--- src/rtl/sound_player_pkg.sv ---
// sound_player_pkg: sound codes shared with the animator and the player FSM states
package sound_player_pkg;
  localparam logic [1:0] SND_STOP = 2'b00;
  localparam logic [1:0] SND_PING = 2'b10;
  localparam logic [1:0] SND_PONG = 2'b01;
  localparam logic [1:0] SND_GO   = 2'b11;
  typedef enum logic [1:0] {IDLE, NOTE1, GAP, NOTE2} state_t;
endpackage

--- src/rtl/sound_player_tone_divider.sv ---
// tone_divider: half-period counter and toggle flop producing the raw tone bit
module tone_divider #(
  parameter int CNT_W = 24
) (
  input  logic             clk,
  input  logic             clr,
  input  logic             restart,
  input  logic [CNT_W-1:0] half,
  output logic             tone
);
  logic [CNT_W-1:0] cnt_q;
  logic             tone_q;
  logic             wrap;
  assign wrap = cnt_q == half - CNT_W'(1);
  assign tone = tone_q;
  // count to half-1 then wrap and toggle; restart forces phase 0
  always_ff @(posedge clk or posedge clr) begin
    if (clr) begin
      cnt_q  <= '0;
      tone_q <= 1'b0;
    end else if (restart) begin
      cnt_q  <= '0;
      tone_q <= 1'b0;
    end else if (wrap) begin
      cnt_q  <= '0;
      tone_q <= ~tone_q;
    end else begin
      cnt_q  <= cnt_q + CNT_W'(1);
    end
  end
endmodule

--- src/rtl/sound_player.sv ---
// sound_player: turns play strobes with a 2-bit sound code into timed square-wave tones
module sound_player
  import sound_player_pkg::*;
#(
  parameter int CNT_W     = 24,
  parameter int HALF_PING = 56818,
  parameter int HALF_PONG = 113636,
  parameter int HALF_GO   = 28409,
  parameter int DUR_CYC   = 5000000,
  parameter int GAP_CYC   = 1250000
) (
  input  logic       clk,
  input  logic       clr,
  input  logic       play,
  input  logic [1:0] code_sound,
  input  logic       mute,
  output logic       speaker,
  output logic       busy
);
  state_t           state_q, state_d;
  logic [1:0]       code_q, code_d;
  logic [CNT_W-1:0] dur_q, dur_d, half;
  logic             tone, restart, last, speaker_d;
  assign last = state_q == GAP ? dur_q == CNT_W'(GAP_CYC - 1) : dur_q == CNT_W'(DUR_CYC - 1);
  // the divider is held at phase 0 outside notes and on every note boundary
  assign restart = play | last | state_q == IDLE | state_q == GAP;
  assign half = (state_q == NOTE2 || code_q == SND_PONG) ? CNT_W'(HALF_PONG)
              : code_q == SND_GO ? CNT_W'(HALF_GO) : CNT_W'(HALF_PING);
  // speaker drops together with busy, so a stop or note end leaves no trailing high
  assign speaker_d = ~restart & tone & ~mute;
  // next state: a play strobe always wins over note sequencing
  always_comb begin
    state_d = state_q;
    code_d  = code_q;
    dur_d   = dur_q + CNT_W'(1);
    if (play) begin
      dur_d = '0;
      if (code_sound == SND_STOP) state_d = IDLE;
      else begin
        state_d = NOTE1;
        code_d  = code_sound;
      end
    end else if (state_q == IDLE) begin
      dur_d = '0;
    end else if (last) begin
      dur_d   = '0;
      state_d = (state_q == NOTE1 && code_q == SND_GO) ? GAP : state_q == GAP ? NOTE2 : IDLE;
    end
  end
  // state, code latch, duration counter and registered outputs
  always_ff @(posedge clk or posedge clr) begin
    if (clr) begin
      state_q <= IDLE;
      code_q  <= SND_STOP;
      dur_q   <= '0;
      busy    <= 1'b0;
      speaker <= 1'b0;
    end else begin
      state_q <= state_d;
      code_q  <= code_d;
      dur_q   <= dur_d;
      busy    <= state_d != IDLE;
      speaker <= speaker_d;
    end
  end
  tone_divider #(.CNT_W(CNT_W)) u_div (
    .clk     (clk),
    .clr     (clr),
    .restart (restart),
    .half    (half),
    .tone    (tone)
  );
endmodule

--- config.mk ---
export PLATFORM = ihp-sg13g2
export DESIGN_NAME = sound_player
export DESIGN_NICKNAME = d
export VERILOG_FILES = /design/src/rtl/sound_player_pkg.sv /design/src/rtl/sound_player_tone_divider.sv /design/src/rtl/sound_player.sv
export SDC_FILE = /design/constraint.sdc
export NUM_CORES = 1
export LEC_CHECK = 0
export BUFFER_PORTS_ARGS = -buffer_cell sg13g2_buf_4
export CAP_MARGIN = 30
export CORE_MARGIN = 25
export CORE_UTILIZATION = 51
export CTS_BUF_LIST = sg13g2_buf_2 sg13g2_buf_4 sg13g2_buf_8
export CTS_CLUSTER_SIZE = 8
export DETAILED_ROUTE_END_ITERATION = 6
export PLACE_DENSITY = 0.69
export SLEW_MARGIN = 15
export SYNTH_ARGS = -nofsm -noshare
export SYNTH_HDL_FRONTEND = slang
export SYNTH_SLANG_ARGS = --single-unit
--- constraint.sdc ---
create_clock -name clk -period 3.28 [get_ports clk]
set_input_delay 0.984 -clock clk [delete_from_list [all_inputs] [get_ports clk]]
set_output_delay 0.984 -clock clk [all_outputs]
set_load 0.005 [all_outputs]
## Yosys cells after proc, flatten, opt, wreduce, memory -nomap -nowiden

Index checks and enable logic that the tools add are counted.

| cells by class | value |
|---|---|
| equality and inequality tests | 8 |
| reductions and logical operators | 7 |
| $mul | 0 |
| add/subtract/negate cells | 3 |
| magnitude comparators | 0 |
| shift operators | 0 |
| div/mod/pow operators | 0 |
| bitwise logic cells | 9 |
| muxes and demuxes | 16 |

Operator list:

| cell | count |
|---|---|
| $mux W24 | 5 |
| $add A24 B1 Y24 const B | 2 |
| $eq A24 B21 Y1 const B | 1 |
| $eq A24 B23 Y1 const B | 1 |
| $eq A24 B24 Y1 | 1 |
| $sub A17 B1 Y18 const B | 1 |
| $mux W17 | 1 |
| $mux W16 | 1 |
| $mux W2 | 5 |
| $eq A2 B2 Y1 const B | 3 |
| $eq A2 B1 Y1 const B | 2 |
| $logic_not A2 Y1 | 2 |
| $mux W1 | 4 |
| $not A1 Y1 | 4 |
| $reduce_bool A2 Y1 | 2 |
| $or A1 B1 Y1 | 3 |
| $and A1 B1 Y1 | 2 |
| $reduce_and A2 Y1 | 1 |
| $logic_and A1 B1 Y1 | 1 |
| $logic_or A1 B1 Y1 | 1 |

| word-level totals | value |
|---|---|
| bits in writable memories | 0 |
| bits in read-only memories | 0 |
| bits of input ports | 6 |
| memories | 0 |
| bits in registers | 55 |
| latch bits | 0 |
| output and inout bits | 2 |
| logic and storage cells | 50 |

## Logic depth before layout (Yosys ltp)

Gate-level depths: netlist (run 1).

| depth | value |
|---|---|
| depth in word-level cells | 8 |
| mapped depth | 8 |
| mapped depth without buffers | 5 |

## By module

Synthesis (run 1) repeated with hierarchy kept, for this count alone.

| unflattened totals | value |
|---|---|
| cells, all modules | 430 |
| area total of the unflattened synthesis | 6751.3 µm² |

By module, submodules not included:

| module | area each (µm²) | cells each | seq. area each (µm²) | times used |
|---|---|---|---|---|
| tone_divider | 3806.6 | 250 | 1224.7 | 1 |
| sound_player | 2944.7 | 180 | 1469.7 | 1 |

## Worst setup path before layout (run 1)

OpenSTA, ideal clock, no wires.

| timing path | value |
|---|---|
| path type | in2reg |
| start point | in play |
| end point | reg u_div.cnt_q[6] |
| buffers on the path | 3 |
| stages on the path | 6 |
| setup slack | 1.585 ns |
| required time | 3.153 ns |
| arrival | 1.568 ns |
| setup time | 0.127 ns |
| path through | buf_1 nor2b_1 nand2b_1 buf_8 buf_16 nor3_2 |

| on the way | value |
|---|---|
| cells in the longest elaborated chain, start to end | 4 |

RTL lines:

| item | line | text |
|---|---|---|
| from (decl) | sound_player.sv:14 | `input logic play,` |
| $or A1 B1 Y1 (3 in series) | sound_player.sv:26 | `assign restart = play \| last \| state_q == IDLE \| state_q == GAP;` |
| $mux W24 | sound_player_tone_divider.sv:21 | `end else if (restart) begin` |
| to (signal assigned) | sound_player_tone_divider.sv:28 | `cnt_q <= cnt_q + CNT_W'(1);` |
| to (decl) | sound_player_tone_divider.sv:11 | `logic [CNT_W-1:0] cnt_q;` |

No other way between the ends.
A chain may end at the register's enable or synchronous reset.

## Worst setup path after layout (run 1)

| timing path | value |
|---|---|
| start point | reg state_q[0] |
| end point | reg u_div.cnt_q[6] |

| on the way | value |
|---|---|
| cells in the longest elaborated chain, start to end | 7 |
| elaborated cells on any way between the ends | 13 |
| classes of those cells | add/sub: 1; eq/ne: 3; mux: 4; bitwise: 3; reduce/logical: 2 |

RTL lines:

| item | line | text |
|---|---|---|
| from (decl) | sound_player.sv:20 | `state_t state_q, state_d;` |
| from (signal assigned) | sound_player.sv:59 | `state_q <= state_d;` |
| $eq A2 B2 Y1 | sound_player.sv:27 | `assign half = (state_q == NOTE2 \|\| code_q == SND_PONG) ? CNT_W'(HALF_PONG)` |
| $logic_or A1 B1 Y1 | sound_player.sv:27 |  |
| $mux W17 | sound_player.sv:27 |  |
| $sub A17 B1 Y18 | sound_player_tone_divider.sv:14 | `assign wrap = cnt_q == half - CNT_W'(1);` |
| $eq A24 B24 Y1 | sound_player_tone_divider.sv:14 |  |
| $mux W24 | sound_player_tone_divider.sv:24 | `end else if (wrap) begin` |
| $mux W24 * | sound_player_tone_divider.sv:21 |  |

Mark *: on every way between the ends. The rest lies on a longest branch, timed or not.

==> flow_summary.json, run 1 <==
{
  "outcome": "complete, no violations",
  "max_freq_mhz": 523,
  "critPathMaxFanout": 8,
  "clock_latency_ns": 0.23,
  "post-synth-top-count-cell": "dfrbpq_1",
  "cts_root_buffer": "buf_4",
  "path_delay_family": "simple AND/OR/NAND/NOR gates",
  "yosysSeqAreaShare_pct": 48.0,
  "via_per_inst": 6.62,
  "cts_resized": 0,
  "place.gp.congestion": 0.484,
  "start_kind": "flop",
  "wirelength_mm": 8.18,
  "clockBufferDepth": 2,
  "clk_pin_slew_worst_paths_ns": 0.05,
  "cp.arrival_ns": 2.03,
  "finalNetCount": 348,
  "vias": 2257,
  "port_buffers": 7,
  "grt_pass1_wl_mm": 14.0,
  "ys.flop_type": "dfrbpq_1",
  "crit_top_cell": "buf_1",
  "rsz0062_at_grt": "no",
  "maxSlewViolCount": 0,
  "cp_slowest_cell": "a221oi_1",
  "syn-cell-area_um2": 5620,
  "synth_top_cell_by_area": "dfrbpq_1",
  "grt_max_degree": 9,
  "grt_pass1_vias": 2370,
  "irDropWorstVdd_v": 0.00135,
  "drive_gt1_share_pct": 12.6,
  "ys_ff_latch": 55,
  "slew_headroom_pct": 82.9,
  "core_region_area_um2": 10600,
  "cts_setup_buffers": 0,
  "dp.final_hpwl_mm": 6.16,
  "yosys_warnings": 1,
  "n_antenna_cell": 0,
  "synth_common_cells": "55 x dfrbpq_1, 33 x nor2_1, 27 x nand2_1, 24 x xor2_1, 18 x xnor2_1",
  "path_cells": "nand2b_2 -> or4_1 -> a221oi_1 -> nand2b_1 -> buf_1 -> buf_1 -> nor3_2",
  "cap_viol_max_count": 0,
  "antenna_found_initial": 0,
  "synth_nets": 324,
  "die_w_um": 155,
  "die_area_um2": 24000,
  "taps": 0,
  "design_area_um2": 5750,
  "synthCells": 318,
  "die_h_um": 155,
  "power_density_nw_per_um2": 209,
  "post_dp_cell_area_um2": 5610,
  "drc_errors": 0,
  "hold_path_class": "flop to flop",
  "seq_area_um2": 2690,
  "fin_hold_ws_ns": 0.319,
  "drt_iter0_markers": 115,
  "ant_nets": 0,
  "cts_tree": "done",
  "ios": 8,
  "grt_overflow": 0,
  "period_share_pct": 58.3,
  "endpoint_kind": "flop",
  "syn2layout_area_growth_pct": 2.36,
  "multiInputGateArea_um2": 2610,
  "grt_use_total_pct": 5.05,
  "finalSetupTns_ns": 0,
  "fin_crit_ns": 1.91,
  "rows": 27,
  "synth_top_cell_area_share_pct": 48.0,
  "numPlacedInstances": 331,
  "drv_fanout": 0,
  "leakage_nw": 330,
  "synth.distinct_cells": 35,
  "finalSetupViolations": 0,
  "finalHoldViolations": 0,
  "drt_pass1_iterations": 4,
  "synth_area_per_cell_um2": 17.7,
  "fillers": 574,
  "required_ns": 3.39,
  "cts_max_level": 3,
  "crit_type": "flop to flop",
  "start_util_pct": 52.8,
  "fin_cells": 341,
  "path_buf_inv": 2,
  "worstMarginPinSlew_ns": 0.428,
  "clock_skew_ns": 0.00523,
  "ys_top_cells_by_area": "dfrbpq_1 48%, xor2_1 6.2%, xnor2_1 4.7%",
  "regToRegSetupSlack_ns": 1.37,
  "wl_per_cell_um": 24.0,
  "numCtsBuffers": 9,
  "slowest_delay_ns": 0.38,
  "cts_sinks": 55,
  "ctsHoldBuffers": 0
}
-- area by class of cell --
type                            instances  share of cell area (%)
Clock buffer                            9                    2.27
Clock inverter                          1                  0.0947
Inverter                               13                    1.23
Multi-Input combinational cell        238                    45.4
Sequential cell                        55                    46.9
Timing Repair Buffer                   25                    4.10
-- routing by layer --
metal / track usage, % / up-vias / routed length [um]
Metal1: - / 1186 / -
Metal2: 12.5 / 1025 / 4150
Metal3: 8.00 / 46 / 3770
Metal4: 0.248 / 0 / 259
Metal5: 0 / - / 0
-- through the flow --
stage	power, mW	util (%)	worst slack, ns
final	1.20	54.1	1.37
after global routing	1.24	54.1	1.18
after CTS	1.21	54.1	1.32
after detailed placement	0.977	52.8	1.26
after global placement	0.976	52.8	1.29
after floorplan	0.975	-	1.12
-- power by group --
part           switching (mW)  internal [mW]
clock                   0.133          0.102
combinational          0.0292         0.0152
sequential            0.00721          0.912
-- placed cells by master, fill, tap and decap left out, drive strengths merged, types with 8 or more instances in the layout --
cell type | netlist | final
dfrbpq | 55 | 55
nor4 | 10 | 10
nand2 | 27 | 27
xor2 | 24 | 24
buf | 12 | 34
o21ai | 8 | 8
nor2 | 36 | 36
xnor2 | 18 | 18
nand4 | 16 | 16
nor3 | 23 | 23
nand3 | 17 | 17
inv | 13 | 14
a21oi | 8 | 8
-- worst reg2reg max path: cells and delay by family (launching register included) --
kind | cells | stage delay, ns
AOI/OAI and AO/OA | 1 | 0.38
buffers and inverters | 2 | 0.43
DFF | 1 | 0.24
and+or+nand+nor | 4 | 0.75
-- cells by family (layout without fill, tap and decap cells) --
| group | after synthesis | after routing | synth area share [%] |
|---|---|---|---|
| mux | 1 | 1 | 0.323 |
| simple gates | 173 | 173 | 31.0 |
| compound gates | 22 | 22 | 4.33 |
| buf+inv | 25 | 48 | 5.52 |
| flops | 55 | 55 | 48.0 |
| xor+xnor | 42 | 42 | 10.9 |
-- path summary, 6_finish.rpt --
kind | start | to | depth (start not counted)
setup / recovery | state_q[0] | u_div.cnt_q[6] | 7
hold / removal | u_div.tone | speaker | 2
setup reg to reg | state_q[0] | u_div.cnt_q[6] | 7
hold reg to reg | u_div.tone | speaker | 2
max in group asynchronous | clr | code_q[0] | 5
min in group asynchronous | clr | dur_q[2] | 2
-- state kept, by name, summed over array words and instances (netlist names) --
signal / count
state_q: 2
u_div.tone: 1
busy: 1
speaker: 1
dur_q: 24
u_div.cnt_q: 24
code_q: 2
Note: power is estimated with default switching activity, not from simulation.
==> inputs of run 2 (changes only) <==
PLACE_DENSITY = 0.72   (was 0.69)
clock period = 1.6 ns   (was 3.28 ns; I/O delays follow)
==> run 2 against run 1 <==
Sequential share of layout area fell by 0.79 points. Via count fell by 0.22%. Global-route usage did not move. Sequential power rose by 100%. Design area rose by 1.7%. Final cell count rose by 2.6%. Hold slack got worse by 0.0029 ns. Worst setup slack got worse by 1.2 ns. Count of clock-buffer cells in the layout did not move. Largest power group unchanged.
==> flow_summary.json, run 2 (synthesis results as in run 1) <==
{
  "via_per_inst": 6.43,
  "power_mw": 2.47,
  "max_freq_mhz": 696,
  "cp.arrival_ns": 1.56,
  "drc_errors": 0,
  "clk_pin_slew_worst_paths_ns": 0.05,
  "hold_path_class": "flop to flop",
  "dr_wl_metal4_um": 223,
  "r2r_start": "dur_q[6]",
  "fin_crit_ns": 1.44,
  "wl_metal2_mm": 4.14,
  "switchingPower_uw": 354,
  "finalNetCount": 357,
  "n_antenna_cell": 0,
  "outcome": "complete, no violations",
  "leakage_nw": 323,
  "pwr-share-comb_pct": 4.0,
  "numCtsBuffers": 9,
  "path_cells": "nand4_1 -> or4_1 -> a221oi_1 -> nand2b_2 -> buf_1 -> nor3_2",
  "finalSetupTns_ns": 0,
  "path_buf_inv": 1,
  "vias": 2252,
  "finalHoldViolations": 0,
  "core_region_area_um2": 10600,
  "power_density_nw_per_um2": 422,
  "fillers": 581,
  "wirelength_mm": 8.07,
  "drive_gt1_share_pct": 13.7,
  "wl_per_cell_um": 23.1,
  "cts_tree": "done",
  "start_util_pct": 52.8,
  "antenna_found_initial": 0,
  "taps": 0,
  "die_w_um": 155,
  "required_ns": 1.72,
  "syn2layout_area_growth_pct": 4.10,
  "final_cell_mix": "55 x dfrbpq_1, 33 x nor2_1, 27 x nand2_1, 24 x xor2_1, 22 x buf_1",
  "p_sw_share_pct": 14.3,
  "holdPathEnd": "u_div.cnt_q[0]",
  "fin_cells": 350,
  "rr_worst_depth": 6,
  "drt_iter0_markers": 80,
  "grt_pass1_vias": 2465,
  "p_seq_share_pct": 76.2,
  "hp-start": "u_div.cnt_q[0]",
  "slew_headroom_pct": 86.9,
  "grt_use_total_pct": 5.05,
  "cap_viol_max_count": 0,
  "crit_cells": 6,
  "regToRegSetupSlack_ns": 0.16,
  "rows": 27,
  "clkPwrFrac_pct": 19.8,
  "mostFrequentLayoutCell": "dfrbpq_1",
  "wl_metal3_mm": 3.67,
  "port_buffers": 7,
  "cts_root_buffer": "buf_4",
  "die_area_um2": 24000,
  "period_share_pct": 89.8,
  "topRoutingLayerUsed": "Metal5",
  "hold_depth": 1,
  "cts_sinks": 55,
  "start_kind": "flop",
  "path_delay_family": "simple AND/OR/NAND/NOR gates",
  "r2r-end": "u_div.cnt_q[13]",
  "rsz0062_at_grt": "no",
  "grt_max_degree": 9,
  "drv_fanout": 0,
  "cts_max_level": 3,
  "maxSlewViolCount": 0,
  "design_area_um2": 5850,
  "grt_pass1_wl_mm": 14.1,
  "fin_hold_ws_ns": 0.316,
  "place.gp.congestion": 0.462,
  "internal_power_mw": 2.11,
  "drt_pass1_iterations": 4,
  "clock_latency_ns": 0.23,
  "top_regs": "dur_q: 24 flops, u_div.cnt_q: 24 flops",
  "slowest_delay_ns": 0.24,
  "finalSetupViolations": 0,
  "clockBufferDepth": 2,
  "post_dp_cell_area_um2": 5710,
  "ant_nets": 0,
  "crit_type": "flop to flop",
  "clock_skew_ns": 0.00316,
  "worstMarginPinSlew_ns": 0.329,
  "endpoint_kind": "flop",
  "irDropWorstVdd_v": 0.00322,
  "critPathMaxFanout": 8,
  "cp_slowest_cell": "dfrbpq_1",
  "grt_overflow": 0,
  "ios": 8,
  "die_h_um": 155,
  "dp.final_hpwl_mm": 6.06,
  "numPlacedInstances": 340
}
[run 2: cell types whose count changed in the layout (fill, tap and decap cells not counted)]
| cell | previous run | this run |
|---|---|---|
| nand2b_2 | 1 | 2 |
| buf_1 | 16 | 22 |
| buf_4 | 16 | 17 |
| buf_2 | 2 | 3 |
| inv_1 | 14 | 13 |
| buf_8 | 0 | 1 |
| nand2b_1 | 6 | 5 |
| inv_2 | 0 | 1 |
[run 2: cell type report]
class | count | area, um^2 | area share [%]
Timing Repair Buffer | 34 | 327 | 5.58
Multi-Input combinational cell | 238 | 2620 | 44.8
Inverter | 13 | 72.6 | 1.24
Clock buffer | 9 | 131 | 2.23
Sequential cell | 55 | 2690 | 46.1
Clock inverter | 1 | 5.44 | 0.0931
[run 2: worst register-to-register path: stages (launching register included)]
cell and delay (ns):
dfrbpq_1 0.24, nand4_1 0.19, or4_1 0.22, a221oi_1 0.21, nand2b_2 0.21, buf_1 0.18
nor3_2 0.07
[run 2: power groups by stage]
stage	combinational [mW]	sequential [mW]	clock, mW
floorplan	0.0903	1.91	0
global placement	0.0986	1.91	0
detailed placement	0.100	1.91	0
CTS	0.101	1.88	0.509
global route	0.112	1.88	0.562
finish	0.0992	1.88	0.488
[run 2: layer usage]
layer	vias to the layer above	GRT usage (%)
Metal2	995	12.5
Metal1	1219	-
Metal3	34	8.19
Metal4	4	0
Metal5	-	0
[run 2: worst max-delay path by stage]
stage                          from               to
after global routing      dur_q[20]   u_div.cnt_q[5]
final                      dur_q[6]  u_div.cnt_q[13]
after CTS                  dur_q[6]  u_div.cnt_q[13]
after detailed placement   dur_q[6]  u_div.cnt_q[13]
after floorplan           dur_q[18]   u_div.cnt_q[6]
after global placement    dur_q[18]   u_div.cnt_q[5]
[run 2: per-stage QoR]
step,utilization [%],setup slack (ns)
after floorplan,-,0.347
after global placement,53.7,0.141
after detailed placement,53.7,0.105
after CTS,55.0,0.0822
after global routing,55.0,0.0252
final,55.0,0.163
[run 2: timing repair]
item                       CTS  global route
hold buffers                 0             0
setup endpoints to repair    0            17
resized for setup            0             1
setup buffers                0             0
==> inputs of run 3 (changes only) <==
clock period = 1.25 ns   (was 1.6 ns; I/O delays follow)
==> run 3 against run 2 <==
The flow now finishes with violations (setup timing). Routed wire length up 13%. Core utilization up 7.4 points. Total power up 31%.
==> flow_summary.json, run 3 (synthesis results as in run 1) <==
{
  "port_buffers": 7,
  "design_area_um2": 6630,
  "irDropWorstVdd_v": 0.00600,
  "crit_type": "flop to flop",
  "violations": "setup timing",
  "clockBufferDepth": 2,
  "syn2layout_area_growth_pct": 18.0,
  "cts_root_buffer": "buf_4",
  "drv_fanout": 0,
  "wirelength_mm": 9.16,
  "cts_tree": "done",
  "taps": 0,
  "r2r_start": "dur_q[19]",
  "finalSetupTns_ns": -2.06,
  "crit_path_start": "dur_q[19]",
  "endpoint": "u_div.cnt_q[0]",
  "hold_path_class": "input pin to flop",
  "grt_busiest_layer": "Metal2",
  "drt_iter0_markers": 122,
  "internal_power_mw": 2.76,
  "crit_cells": 9,
  "period_share_pct": 107,
  "pwr-share-comb_pct": 6.3,
  "core_region_area_um2": 10600,
  "dp.final_hpwl_mm": 6.65,
  "start_kind": "flop",
  "required_ns": 1.37,
  "drive_gt1_share_pct": 23.8,
  "clk_pin_slew_worst_paths_ns": 0.05,
  "fillers": 536,
  "top_regs": "dur_q: 24 flops, u_div.cnt_q: 24 flops",
  "cts_sinks": 55,
  "fin_crit_ns": 1.33,
  "mostFrequentLayoutCell": "buf_1",
  "endpoint_kind": "flop",
  "switchingPower_uw": 484,
  "drt_pass1_iterations": 4,
  "maxSlewViolCount": 0,
  "grt_util_metal3_pct": 7.83,
  "cts_max_level": 3,
  "grt_overflow": 0,
  "worstMarginPinSlew_ns": 0.242,
  "clock_skew_ns": 0.00552,
  "outcome": "complete, but fails checks",
  "finalSetupViolations": 39,
  "leakage_nw": 288,
  "path_delay_family": "simple AND/OR/NAND/NOR gates",
  "finalNetCount": 411,
  "place.gp.congestion": 0.458,
  "grt_pass1_wl_mm": 15.1,
  "seq_area_um2": 2700,
  "start_util_pct": 52.8,
  "die_h_um": 155,
  "drc_errors": 0,
  "post_dp_cell_area_um2": 6080,
  "die_area_um2": 24000,
  "cp.arrival_ns": 1.45,
  "wl_per_cell_um": 22.7,
  "max_freq_mhz": 751,
  "clock_latency_ns": 0.24,
  "rsz0062_at_grt": "yes",
  "metal2_usage_pct": 14.7,
  "cp_slowest_cell": "a221oi_1",
  "r2r-end": "u_div.cnt_q[0]",
  "final_cell_mix": "57 x buf_1, 51 x dfrbpq_1, 27 x nand2_1, 24 x xor2_1, 19 x nor2_2",
  "slew_headroom_pct": 90.3,
  "clkPwrFrac_pct": 19.6,
  "multiInputGateArea_um2": 2730,
  "fin_hold_ws_ns": 0.265,
  "ctsHoldBuffers": 0,
  "path_buf_inv": 4,
  "power_mw": 3.24,
  "post-place-ws_ns": -0.0850,
  "rows": 27,
  "ios": 8,
  "regToRegSetupSlack_ns": -0.08,
  "antenna_found_initial": 0,
  "rr_worst_depth": 9,
  "power_density_nw_per_um2": 489,
  "vias": 2455,
  "grt_max_degree": 9,
  "slowest_delay_ns": 0.22,
  "critPathMaxFanout": 8,
  "grt_pass1_vias": 2594,
  "path_cells": "buf_2 -> and4_1 -> nand4_1 -> a221oi_1 -> buf_1 -> nand2b_2 -> buf_8 -> buf_16 -> nor3_2",
  "n_antenna_cell": 0,
  "cap_viol_max_count": 0,
  "die_w_um": 155,
  "p_sw_share_pct": 14.9,
  "fin_ws_ns": -0.0814,
  "finalHoldViolations": 0,
  "numCtsBuffers": 9,
  "grtUsagemetal4_pct": 0,
  "ant_nets": 0,
  "grt_use_total_pct": 5.43,
  "via_per_inst": 6.08,
  "p_seq_share_pct": 74.1
}
[run 3: power by group through the flow]
stage,combinational [mW],clock [mW],sequential (mW)
6_report,0.204,0.637,2.40
2_1_floorplan,0.116,0,2.44
3_3_place_gp,0.148,0,2.44
3_5_place_dp,0.151,0,2.44
5_1_grt,0.219,0.721,2.40
4_1_cts,0.200,0.654,2.40
[run 3: routing by layer]
metal | wire (um) | vias to the layer above
Metal5 | 4 | -
Metal4 | 195 | 2
Metal3 | 3610 | 39
Metal2 | 5350 | 1098
Metal1 | - | 1316
[run 3: worst min path at each step]
stage | start | endpoint | slack, ns | cells after the start
6_report | mute | speaker | 0.26 | 2
5_1_grt | mute | speaker | 0.23 | 2
4_1_cts | mute | speaker | 0.25 | 2
3_5_place_dp | u_div.tone | speaker | 0.30 | 2
3_3_place_gp | u_div.tone | speaker | 0.30 | 2
2_1_floorplan | u_div.tone | speaker | 0.28 | 2
[run 3: cell type report]
type | instances | share of cell area (%)
multi-input cells | 238 | 41.2
flip-flops and latches | 55 | 40.7
repair buffers | 88 | 14.9
clock buffers | 9 | 1.97
inverters | 13 | 1.09
clock inverters | 1 | 0.0821
[run 3: worst reg2reg max path, stage delays in order (launching register included)]
cell	delay [ns]
dfrbpq_1	0.20
buf_2	0.08
and4_1	0.15
nand4_1	0.13
a221oi_1	0.22
buf_1	0.12
nand2b_2	0.10
buf_8	0.10
buf_16	0.09
nor3_2	0.03
[run 3: stage by stage]
stage | utilization (%) | cells
after floorplan | - | 318
after global placement | 57.2 | 381
after detailed placement | 57.2 | 381
after CTS | 61.1 | 399
after global routing | 62.4 | 404
final | 62.4 | 404
[run 3: what timing repair did]
action,in CTS,in global routing
pin swaps,26,30
gates cloned,0,0
setup endpoints to repair,35,47
setup buffers,8,7
resized for setup,22,26
